===== config.mk =====
export PLATFORM = asap7
export DESIGN_NAME = lbm_moments_stream
export DESIGN_NICKNAME = d
export VERILOG_FILES = /design/src/rtl/lbm_moments_stream.sv
export SDC_FILE = /design/constraint.sdc
export NUM_CORES = 1
export LEC_CHECK = 0
export ABC_AREA = 1
export BUFFER_PORTS_ARGS = -buffer_cell BUFx2_ASAP7_75t_R
export CAP_MARGIN = 20
export CORE_AREA = 1.5 1.5 25.9 18.8
export CORNER = TC
export CTS_BUF_LIST = BUFx4_ASAP7_75t_R
export DETAILED_ROUTE_END_ITERATION = 8
export DIE_AREA = 0 0 27.4 20.3
export GPL_TIMING_DRIVEN = 0
export PLACE_DENSITY = 0.85
export SYNTH_ARGS = -nofsm -noshare
export SYNTH_HDL_FRONTEND = slang
export SYNTH_SLANG_ARGS = --single-unit

===== constraint.sdc =====
# times in ps, capacitances in fF
create_clock -name s00_axis_aclk -period 410 [get_ports s00_axis_aclk]
set_input_delay 0 -clock s00_axis_aclk [delete_from_list [all_inputs] [get_ports s00_axis_aclk]]
set_output_delay 0 -clock s00_axis_aclk [all_outputs]
set_load 5 [all_outputs]

===== src/rtl/lbm_moments_stream.sv =====
// Purpose: D2Q9 moment extraction; turns one 144-bit population beat into rho/jx/jy (96-bit beat) and tracks frame length.
// Latency: 2 cycles from input handshake to m00_axis_tvalid; one cell per clock when downstream is ready.
// Backpressure: whole-pipeline stall; s00_axis_tready = !m00_axis_tvalid | m00_axis_tready (combinational).
module lbm_moments_stream #(
    parameter int CELLS     = 2500,
    parameter int CNT_WIDTH = 12
) (
    input  logic                 s00_axis_aclk,
    input  logic                 s00_axis_reset,
    input  logic [143:0]         s00_axis_tdata,
    input  logic                 s00_axis_tvalid,
    output logic                 s00_axis_tready,
    input  logic                 s00_axis_tlast,
    input  logic [17:0]          s00_axis_tstrb,
    output logic [95:0]          m00_axis_tdata,
    output logic                 m00_axis_tvalid,
    input  logic                 m00_axis_tready,
    output logic                 m00_axis_tlast,
    output logic                 frame_done,
    output logic                 frame_error,
    output logic [CNT_WIDTH-1:0] cell_count
);

    localparam logic [CNT_WIDTH-1:0] LAST_IDX = CNT_WIDTH'(CELLS - 1);

    // Byte strobes carry no information for this stream; every lane is always valid.
    logic tstrb_unused;
    assign tstrb_unused = ^s00_axis_tstrb;

    // Lane unpacking
    logic [15:0] f0, ln, lne, le, lse, ls, lsw, lw, lnw;
    assign f0  = s00_axis_tdata[15:0];
    assign ln  = s00_axis_tdata[31:16];
    assign lne = s00_axis_tdata[47:32];
    assign le  = s00_axis_tdata[63:48];
    assign lse = s00_axis_tdata[79:64];
    assign ls  = s00_axis_tdata[95:80];
    assign lsw = s00_axis_tdata[111:96];
    assign lw  = s00_axis_tdata[127:112];
    assign lnw = s00_axis_tdata[143:128];

    function automatic logic [17:0] sum3(input logic [15:0] a, input logic [15:0] b,
                                         input logic [15:0] c);
        return {2'b00, a} + {2'b00, b} + {2'b00, c};
    endfunction

    logic advance, in_hs;
    assign advance         = !m00_axis_tvalid || m00_axis_tready;
    assign s00_axis_tready = advance;
    assign in_hs           = s00_axis_tvalid && advance;

    // Stage-1 state: rho reuses the x-axis triples, so only f0+n+s is extra.
    logic        s1_vld_q, s1_last_q;
    logic [17:0] s1_px_q, s1_nx_q, s1_py_q, s1_ny_q, s1_rc_q;

    // Stage-1 valid: a bubble is loaded whenever the pipeline advances without an input beat.
    always_ff @(posedge s00_axis_aclk) begin
        if (s00_axis_reset) begin
            s1_vld_q <= 1'b0;
        end else if (advance) begin
            s1_vld_q <= in_hs;
        end
    end

    // Stage-1 partial sums: payload needs no reset, it is qualified by s1_vld_q.
    always_ff @(posedge s00_axis_aclk) begin
        if (advance) begin
            s1_last_q <= s00_axis_tlast;
            s1_px_q   <= sum3(le, lne, lse);
            s1_nx_q   <= sum3(lw, lnw, lsw);
            s1_py_q   <= sum3(ln, lne, lnw);
            s1_ny_q   <= sum3(ls, lse, lsw);
            s1_rc_q   <= sum3(f0, ln, ls);
        end
    end

    // Stage-2 combinational: final subtraction and packing with sign/zero extension.
    logic [19:0]        rho_w;
    logic signed [18:0] jx_w, jy_w;
    logic [95:0]        pack_w;
    always_comb begin
        rho_w  = {2'b00, s1_px_q} + {2'b00, s1_nx_q} + {2'b00, s1_rc_q};
        jx_w   = $signed({1'b0, s1_px_q}) - $signed({1'b0, s1_nx_q});
        jy_w   = $signed({1'b0, s1_py_q}) - $signed({1'b0, s1_ny_q});
        pack_w = {{13{jy_w[18]}}, jy_w, {13{jx_w[18]}}, jx_w, 12'd0, rho_w};
    end

    logic        m_vld_q, m_last_q;
    logic [95:0] m_dat_q;

    // Stage-2 / output register: held while a beat waits for m00_axis_tready.
    always_ff @(posedge s00_axis_aclk) begin
        if (s00_axis_reset) begin
            m_vld_q  <= 1'b0;
            m_dat_q  <= '0;
            m_last_q <= 1'b0;
        end else if (advance) begin
            m_vld_q  <= s1_vld_q;
            m_dat_q  <= pack_w;
            m_last_q <= s1_last_q;
        end
    end

    assign m00_axis_tvalid = m_vld_q;
    assign m00_axis_tdata  = m_dat_q;
    assign m00_axis_tlast  = m_last_q;
    assign frame_done      = m_vld_q && m00_axis_tready && m_last_q && !s00_axis_reset;

    // Frame length tracking on the input side.
    logic [CNT_WIDTH-1:0] cnt_q, cnt_d;
    logic                 err_q, err_d;

    // Next-state for cell counter and sticky length error.
    always_comb begin
        cnt_d = cnt_q;
        err_d = err_q;
        if (in_hs) begin
            if (s00_axis_tlast) begin
                cnt_d = '0;
                if (cnt_q != LAST_IDX) begin
                    err_d = 1'b1;
                end
            end else if (cnt_q == LAST_IDX) begin
                cnt_d = '0;
                err_d = 1'b1;
            end else begin
                cnt_d = cnt_q + CNT_WIDTH'(1);
            end
        end
    end

    // Counter and error registers.
    always_ff @(posedge s00_axis_aclk) begin
        if (s00_axis_reset) begin
            cnt_q <= '0;
            err_q <= 1'b0;
        end else begin
            cnt_q <= cnt_d;
            err_q <= err_d;
        end
    end

    assign cell_count  = cnt_q;
    assign frame_error = err_q;

endmodule


==> key figures, run 1 <==
Outcome
  – Outcome: finished, final reports clean

Critical path
  – CP startpoint: s1_nx_q[5]
  – Critical Path End Type: flop
  – Reg2reg end: m00_axis_tdata[14]
  – Max stage delay on crit path: 63 ps
  – Worst-path cell chain: INVx1 -> FAx1 -> BUFx3 -> XOR2x2 -> INVx1 -> NOR2x1 -> INVx1 -> OAI21x1 -> AOI21x1 -> INVx1 -> AO21x1 -> XNOR2x2 -> AOI21x1
  – CP Launch Type: flop
  – Reg-to-Reg Start: s1_nx_q[5]
  – Critical path arrival: 468 ps
  – Worst Path Max Fanout: 4
  – Worst R2R Path Depth: 13
  – Crit path to: m00_axis_tdata[14]
  – FF-to-FF setup slack: 7 ps
  – Most common cell on crit path: INVx1
  – Crit-path slowest cell: DFFHQNx1
  – Required @ worst endpoint: 475 ps
  – Worst setup path category: reg -> reg

STA
  – Post-route minimum period: 403 ps
  – Final Cycle Share: 0.982
  – Setup-failing EPs final: 0
  – Fmax: 2480 MHz
  – Final Skew: 6.46 ps
  – Max_slew headroom: 0.601
  – Max Slew Vio Count: 0
  – Worst slew pin tran: 128 ps
  – Final setup margin: 7.44 ps
  – Final hold viol count: 0

Routing
  – DRT Pass-1 Iters: 4
  – Wl on M2: 2.08 mm
  – Final ANT Viol Nets: 0
  – M4 Routed Length: 1.05 mm
  – Routed wire per std cell: 2.47 um
  – # DRC: 0
  – Via/cell ratio: 7.40
  – Routed vias: 17700
  – DRT Wirelength: 5.90 mm
  – DR iter-0 viols: 289
  – M3 WL: 2.58 mm

Clock network
  – Clock root cell: BUFx4
  – Clk Latency, worst-skew pair: 82 ps
  – CTS tree: done
  – Deepest clock path buffer count: 2
  – Clk pin slew, worst setup/hold paths: 28 ps
  – CTS buffer count: 17
  – CTS H-tree depth: 4
  – Sink Count: 165

Power and ir drop
  – Cell leakage power: 192 nW
  – Logic pwr share: 0.752
  – Pwr/cell area: 19300 mW/mm2
  – Sequential share of power: 0.190
  – Switching Power: 2.21 mW
  – Clock power share: 0.058
  – Int Pwr: 2.68 mW
  – Switching portion of total power: 0.451
  – Total Power: 4.89 mW
  – Peak VDD IR: 14900 uV

Die
  – Top-level I/O count: 280
  – Core footprint: 414 um2
  – Starting Density: 0.536
  – Die area: 556 um2
  – # rows: 63
  – Die X: 27.4 um
  – Die height: 20.3 um

Placed design
  – # placed instances: 2292
  – Final HPWL from detailed placement: 5.09 mm
  – I/O Buffers: 248
  – Post-Place Setup Slack: -39.4 ps
  – Routability cong.: 0.648

Yosys
  – Synth Instances: 1907
  – Sequential-to-total area share from yosys stat: 0.217
  – Synth Area per Inst: 0.116 um2
  – Netlist cell types: 33
  – Syn. warnings: 1
  – Flop and latch count out of synthesis: 165
  – Post-synthesis instance area: 222 um2

Global routing
  – First-pass GRT wire length: 8.78 mm
  – Vias in the first global route: 15900
  – Total Routing Usage GR: 0.125
  – Grt ovf: 0
  – Largest net degree at the start of global routing: 17

Finish
  – Layout area overhead: 13.9%
  – N_diodes: 0
  – Sequential Area: 48.1 um2
  – Fill cells: 2052
  – Multi-input logic area: 154 um2
  – Non-Filler Instances: 2391
  – Share of post-route cells with drive strength above 1: 0.405
  – Final net count: 2527

Flow run
  – Max cap viols: 0

Hold path
  – Hold crit path type: in -> reg
## final cells by class
cell class                      count  area share
Clock buffer                       20     0.00807
Tie cell                           12     0.00208
Tap cell                          126      0.0145
Sequential cell                   165       0.190
Buffer                             76      0.0219
Multi-Input combinational cell   1342       0.610
Clock inverter                     11     0.00461
Timing Repair Buffer              316      0.0919
Inverter                          323      0.0563
## kinds of logic (layout without fill, tap and decap cells)
logic type,after synthesis,in the layout,share of synthesized area
compound gates,524,524,0.247
xor+xnor,183,183,0.132
fa+ha+maj,116,116,0.104
buf+inv,399,746,0.0891
flops,165,165,0.217
other cells,1,12,0.000197
simple gates,519,519,0.211
## power groups by stage
stage	clock [mW]	combinational, mW	sequential (mW)
floorplan	0	3.12	0.940
global placement	0	3.54	0.949
detailed placement	0	3.59	0.954
CTS	0.283	3.62	0.931
global route	0.296	3.80	0.939
finish	0.285	3.67	0.930
## flip-flops by register name, summed over array words and instances (netlist names)
register and cells:
m00_axis_tdata 58, s1_nx_q 18, s1_ny_q 18, s1_rc_q 18, s1_vld_q 1, s1_py_q 18, cell_count 12, m00_axis_tlast 1
s1_px_q 18, s1_last_q 1, frame_error 1, m00_axis_tvalid 1
## cell usage in the layout (no fill, tap or decap), types with 2 or more instances in the layout
cell,instances
NOR2x1,164
NAND2x1,127
BUFx3,13
AOI211x1,4
AOI22x1,2
INVx2,7
AOI21x1,114
OR2x2,14
INVx1,316
AOI221x1,4
AND4x1,6
XOR2x2,115
BUFx4,20
AND2x2,155
MAJx2,9
NAND3x1,12
XNOR2x2,68
DFFHQNx2,2
OA21x2,117
FAx1,107
OR3x1,8
DFFHQNx1,163
OA211x2,2
INVx3,4
AND3x1,25
OAI21x1,73
OAI22x1,14
BUFx2,379
INVx4,4
NOR2x2,4
AO21x1,191
TIELOx1,12
## how the worst min path moves through the flow
| stage | startpoint | endpoint | slack [ps] | cells past startpoint |
|---|---|---|---|---|
| finish | m00_axis_tready | s1_py_q[14] | 3 | 5 |
| detailed placement | s00_axis_tlast | cell_count[10] | 44 | 3 |
| CTS | m00_axis_tready | s1_py_q[14] | 0.4 | 5 |
| global route | m00_axis_tready | s1_py_q[14] | 1 | 5 |
| global placement | s00_axis_tlast | cell_count[10] | 43 | 3 |
| floorplan | m00_axis_tready | s1_py_q[0] | 11 | 2 |
## critical path, delay by kind of cell, from the launching register on
kind                       cells  cell delay, ps
buffers and inverters          5              92
xor gates and xnor gates       2              80
AOI/OAI and AO/OA              4              78
DFF                            1              63
adders and majority gates      1              59
and+or+nand+nor                1              12
## metal layers
metal	up-vias	share of wire	track usage
M5	6	0.031	0.0232
M2	9455	0.35	0.301
M1	6432	-	-
M7	-	0	0
M6	0	0.00017	0
M4	183	0.18	0.0531
M3	1628	0.44	0.235
## repair_timing
action	4_1_cts	5_1_grt
gates resized for setup	0	3
pin swaps	2	6
endpoints found under the setup margin	9	11
hold buffers	54	1
endpoints found under the hold margin	46	3
setup buffers	3	10
## cell usage after synthesis, drive strengths merged
cell / n / share of area
AO21: 191 / 0.075
AND5: 1 / 0.00053
OA211: 2 / 0.0011
MAJ: 9 / 0.0053
FA: 107 / 0.098
NOR3: 1 / 0.00072
AO22: 1 / 0.00059
AND2: 156 / 0.061
AOI221: 4 / 0.0037
OA21: 117 / 0.054
AO221: 1 / 0.00066
NAND3: 13 / 0.0094
AOI21: 114 / 0.060
AO32: 1 / 0.00053
TIELO: 1 / 0.00020
XOR2: 115 / 0.083
AND4: 6 / 0.0028
OR2: 14 / 0.0055
BUF: 76 / 0.025
AND3: 25 / 0.0099
OAI21: 73 / 0.038
XNOR2: 68 / 0.049
OR3: 8 / 0.0032
OAI22: 14 / 0.0092
DFFHQN: 165 / 0.22
AOI211: 4 / 0.0032
AOI22: 2 / 0.0013
NOR2: 168 / 0.067
INV: 323 / 0.064
NAND2: 127 / 0.050
## metrics by stage
| stage | util | hold slack (ps) | setup TNS, ps | area [um2] |
|---|---|---|---|---|
| finish | 0.610 | 2.89 | 0 | 253 |
| global route | 0.610 | 1.01 | -3.48 | 253 |
| CTS | 0.608 | 0.420 | 0 | 252 |
| detailed placement | 0.590 | 43.7 | -216 | 244 |
| global placement | 0.590 | 43.5 | -166 | 244 |
| floorplan | - | 10.7 | -1.14 | 223 |
No activity file was read; power rests on OpenSTA's default activity.
==> run 2: changes to the inputs <==
- CORE_AREA: 1.5 1.5 25.9 18.8 -> 1.5 1.5 29.8 21.6
- DIE_AREA: 0 0 27.4 20.3 -> 0 0 31.3 23.1
- PLACE_DENSITY: 0.85 -> 0.68
==> key figures, run 2 (synthesis gave the netlist of run 1 again) <==
STA
  – Final Skew: 7.78 ps
  – Max_slew headroom: 0.619
  – Max Slew Vio Count: 0
  – RSZ-0062 raised after global routing: yes
  – Final hold viol count: 0
  – Worst slew pin tran: 122 ps
  – Post-route minimum period: 399 ps
  – Fmax: 2510 MHz
  – Final Cycle Share: 0.972
  – Final setup margin: 11.4 ps
  – Setup-failing EPs final: 0

Global routing
  – Vias in the first global route: 15600
  – Grt ovf: 0
  – Largest net degree at the start of global routing: 17
  – Total Routing Usage GR: 0.103
  – First-pass GRT wire length: 9.08 mm

Critical path
  – CP Launch Type: flop
  – Critical path arrival: 466 ps
  – Critical Path End Type: flop
  – Required @ worst endpoint: 477 ps
  – Worst Path Max Fanout: 4
  – Worst setup path category: reg -> reg

Power and ir drop
  – Pwr/cell area: 19100 mW/mm2
  – Cell leakage power: 194 nW
  – Total Power: 4.88 mW
  – Peak VDD IR: 9750 uV

Routing
  – M3 WL: 2.48 mm
  – Routed wire per std cell: 2.54 um
  – Wl on M2: 2.53 mm
  – DR iter-0 viols: 275
  – DRT Wirelength: 6.28 mm
  – Routed vias: 17700
  – # DRC: 0
  – Top sig layer: M6
  – Final ANT Viol Nets: 0
  – Via/cell ratio: 7.16
  – DRT Pass-1 Iters: 4
  – M4 Routed Length: 1.06 mm

Die
  – Die X: 31.3 um
  – # rows: 74
  – Die area: 723 um2
  – Top-level I/O count: 280
  – Starting Density: 0.393
  – Core footprint: 564 um2
  – Die height: 23.1 um

Clock network
  – CTS buffer count: 17
  – Deepest clock path buffer count: 2
  – CTS H-tree depth: 4
  – CTS tree: done
  – Clk Latency, worst-skew pair: 84 ps
  – Clk pin slew, worst setup/hold paths: 31 ps
  – Sink Count: 165
  – Clock root cell: BUFx4

Outcome
  – Outcome: finished, final reports clean

Hold path
  – Hold crit path type: in -> reg

Placed design
  – Post-Place Setup Slack: -39.9 ps
  – I/O Buffers: 248
  – Final HPWL from detailed placement: 5.40 mm
  – Routability cong.: 0.629

Finish
  – Fill cells: 2840
  – N_diodes: 0
  – Final net count: 2545
  – Share of post-route cells with drive strength above 1: 0.410
  – Max FFs per register: 58
  – Most frequent cells in the layout: BUFx2, INVx1, AO21x1
  – Layout area overhead: 15.3%
  – Commonest non-fill, non-tap cell in the layout: BUFx2

Flow run
  – Max cap viols: 0
-- run 2: cell count changes in the layout (fill, tap and decap cells not counted), sizes merged --
| cell | before | now |
|---|---|---|
| BUF | 412 | 427 |
| INV | 333 | 337 |
-- run 2: worst max-delay path, cell delays in order, from the launching register on --
cell,delay [ps]
DFFHQNx1,75
INVx1,25
FAx1,64
BUFx3,28
BUFx3,21
AOI22x1,15
AOI21x1,19
OAI21x1,26
AOI21x1,23
INVx1,17
AO21x1,21
XNOR2x2,36
AOI21x1,11
-- run 2: metrics by stage --
step	hold WS (ps)	TNS (ps)	util	instances	area, um2
2_1_floorplan	10.7	-1.14	-	1918	223
3_3_place_gp	44.5	-170	0.436	2352	246
3_5_place_dp	43.9	-205	0.436	2352	246
4_1_cts	0.406	0	0.452	2458	255
5_1_grt	0.114	-6.38	0.454	2470	256
6_report	5.35	0	0.454	2470	256
-- run 2: final timing paths --
path                            slack, ps                start  cells after the start            endpoint
worst max-delay path                   11           s1_px_q[2]                     12  m00_axis_tdata[14]
worst min-delay path                    5  s00_axis_tdata[132]                      6          s1_py_q[5]
worst max register to register         11           s1_px_q[2]                     12  m00_axis_tdata[14]
worst min register to register         53           s1_rc_q[5]                      1          s1_rc_q[5]
-- run 2: power breakdown --
| part | internal (mW) | leakage [nW] | total [mW] | switching (mW) |
|---|---|---|---|---|
| Sequential | 0.815 | 37.7 | 0.929 | 0.114 |
| Clock | 0.0925 | 3.56 | 0.287 | 0.195 |
| Combinational | 1.77 | 153 | 3.66 | 1.89 |
-- run 2: layout make-up --
cell class	instances	area, um2	area share
clock buffers	17	1.74	0.00678
repair buffers	335	24.6	0.0962
inverters	323	14.3	0.0557
well taps	186	5.42	0.0212
clock inverters	15	1.53	0.00598
multi-input cells	1342	154	0.603
flip-flops and latches	165	48.1	0.188
tie cells	12	0.525	0.00205
plain buffers	75	5.47	0.0214
-- run 2: per-layer routing --
metal / up-vias / track usage
M7: - / 0
M2: 9635 / 0.263
M6: 0 / 0
M5: 6 / 0.0234
M1: 6469 / -
M4: 173 / 0.0536
M3: 1394 / 0.170
-- run 2: repair_timing --
| item | in CTS | in global routing |
|---|---|---|
| hold buffers | 68 | 5 |
| pin swaps | 4 | 4 |
| setup endpoints to repair | 10 | 10 |
| gates resized for setup | 2 | 1 |
| cloned | 0 | 0 |
| setup buffers | 6 | 8 |
| hold endpoints to repair | 56 | 4 |
==> run 3: changes to the inputs <==
- clock period: 410 -> 330 ps (I/O delays scaled with it)
==> key figures, run 3 (synthesis gave the netlist of run 1 again) <==
Routing
  – M3 WL: 2.54 mm
  – Wl on M2: 2.55 mm
  – DRT Wirelength: 6.34 mm
  – # DRC: 0
  – Via/cell ratio: 7.08
  – M4 Routed Length: 1.06 mm
  – DR iter-0 viols: 288
  – DRT Pass-1 Iters: 4
  – Routed wire per std cell: 2.49 um
  – Final ANT Viol Nets: 0
  – Routed vias: 18000

STA
  – Worst slew pin tran: 122 ps
  – Final hold viol count: 0
  – Max Slew Vio Count: 0
  – Final setup margin: -47.3 ps
  – WHS: 3.48 ps
  – Max_slew headroom: 0.620
  – Setup-failing EPs final: 26
  – RSZ-0062 raised after global routing: yes
  – Post-route minimum period: 377 ps
  – Fmax: 2650 MHz
  – Final Skew: 7.14 ps
  – Final Cycle Share: 1.14

Clock network
  – Sink Count: 165
  – Deepest clock path buffer count: 2
  – Clock root cell: BUFx4
  – CTS tree: done
  – Clk pin slew, worst setup/hold paths: 30 ps
  – CTS buffer count: 17
  – Clk Latency, worst-skew pair: 84 ps
  – CTS H-tree depth: 4

Finish
  – N_diodes: 0
  – Final core occ: 0.467
  – Share of post-route cells with drive strength above 1: 0.438
  – Max FFs per register: 58
  – Final net count: 2621
  – Layout area overhead: 18.6%
  – Commonest non-fill, non-tap cell in the layout: BUFx2
  – Most frequent cells in the layout: BUFx2, INVx1, AO21x1

Critical path
  – Max stage delay on crit path: 67 ps
  – Crit-path slowest cell: DFFHQNx1
  – Worst Path Max Fanout: 3
  – Worst setup path category: reg -> reg
  – Worst-path cell chain: FAx1 -> INVx1 -> NOR2x1 -> INVx2 -> FAx1 -> NAND2x1 -> NAND2x1 -> AND2x4 -> NAND3x2 -> AOI21x1 -> NOR2x1 -> XNOR2x2 -> OA21x2
  – Critical Path End Type: flop
  – Required @ worst endpoint: 408 ps
  – CP Launch Type: flop
  – Critical path arrival: 456 ps

Global routing
  – Total Routing Usage GR: 0.104
  – Vias in the first global route: 16000
  – First-pass GRT wire length: 9.23 mm
  – Grt ovf: 0
  – Largest net degree at the start of global routing: 20

Power and ir drop
  – Cell leakage power: 203 nW
  – Peak VDD IR: 14100 uV
  – Pwr/cell area: 24500 mW/mm2

Die
  – Core footprint: 564 um2
  – Die X: 31.3 um
  – Die area: 723 um2
  – Top-level I/O count: 280
  – Die height: 23.1 um
  – Starting Density: 0.393
  – # rows: 74

Outcome
  – Violations in the final reports: negative setup slack
  – Outcome: finished with violations

Placed design
  – Final HPWL from detailed placement: 5.38 mm
  – Routability cong.: 0.641
  – I/O Buffers: 248

Flow run
  – Max cap viols: 0

Hold path
  – Hold crit path type: in -> reg
==> run 3: routing by layer <==
layer / global-route usage / share of wire / vias up
M7: 0 / 0 / -
M6: 0 / 0.00047 / 0
M5: 0.0208 / 0.030 / 4
M4: 0.0549 / 0.17 / 176
M3: 0.175 / 0.40 / 1467
M2: 0.265 / 0.40 / 9753
M1: - / - / 6619
==> run 3: stage by stage <==
| stage | instances | setup slack [ps] | cell area (um2) | TNS, ps | power, mW |
|---|---|---|---|---|---|
| final | 2546 | -47.3 | 263 | -707 | 6.46 |
| after detailed placement | 2352 | -114 | 246 | -3194 | 5.65 |
| after CTS | 2523 | -48.7 | 261 | -605 | 6.35 |
| after global routing | 2546 | -62.5 | 263 | -1071 | 6.69 |
| after global placement | 2352 | -105 | 246 | -2928 | 5.61 |
| after floorplan | 1918 | -73.1 | 223 | -640 | 5.05 |
==> run 3: cell type report <==
cell class / count / area [um2]
plain buffers: 75 / 5.54
clock buffers: 17 / 1.74
clock inverters: 15 / 1.53
fillers: 2866 / 301
inverters: 323 / 14.6
multi-input cells: 1342 / 154
flip-flops and latches: 165 / 48.1
well taps: 186 / 5.42
tie cells: 12 / 0.525
repair buffers: 411 / 31.4
==> run 3: path summary, 6_finish.rpt <==
path | startpoint | to | slack [ps] | cells after the start
max | s1_nx_q[1] | m00_axis_tdata[11] | -47 | 13
min | s00_axis_tdata[131] | s1_py_q[3] | 3 | 6
max reg2reg | s1_nx_q[1] | m00_axis_tdata[11] | -47 | 13
min reg2reg | s1_rc_q[3] | s1_rc_q[3] | 54 | 1
==> run 3: what timing repair did <==
action / CTS / global route
setup buffers: 72 / 23
setup endpoints to repair: 44 / 35
resized for setup: 25 / 3
hold buffers: 68 / 1
endpoints found under the hold margin: 57 / 1
pin swaps: 35 / 24
==> run 3: critical path, delay by kind of cell (launching register included) <==
| kind | cells | cell delay, ps |
|---|---|---|
| adders and majority gates | 2 | 87 |
| and+or+nand+nor | 6 | 102 |
| buffers and inverters | 2 | 35 |
| xor gates and xnor gates | 1 | 37 |
| AOI/OAI and AO/OA | 2 | 42 |
| DFF | 1 | 67 |
==> run 3: report_power, final <==
part	internal, mW	switching (mW)	total [mW]	leakage (nW)
combinational	2.50	2.45	4.96	162
sequential	1.01	0.132	1.14	37.7
clock	0.115	0.239	0.354	3.58
total	3.63	2.83	6.46	203
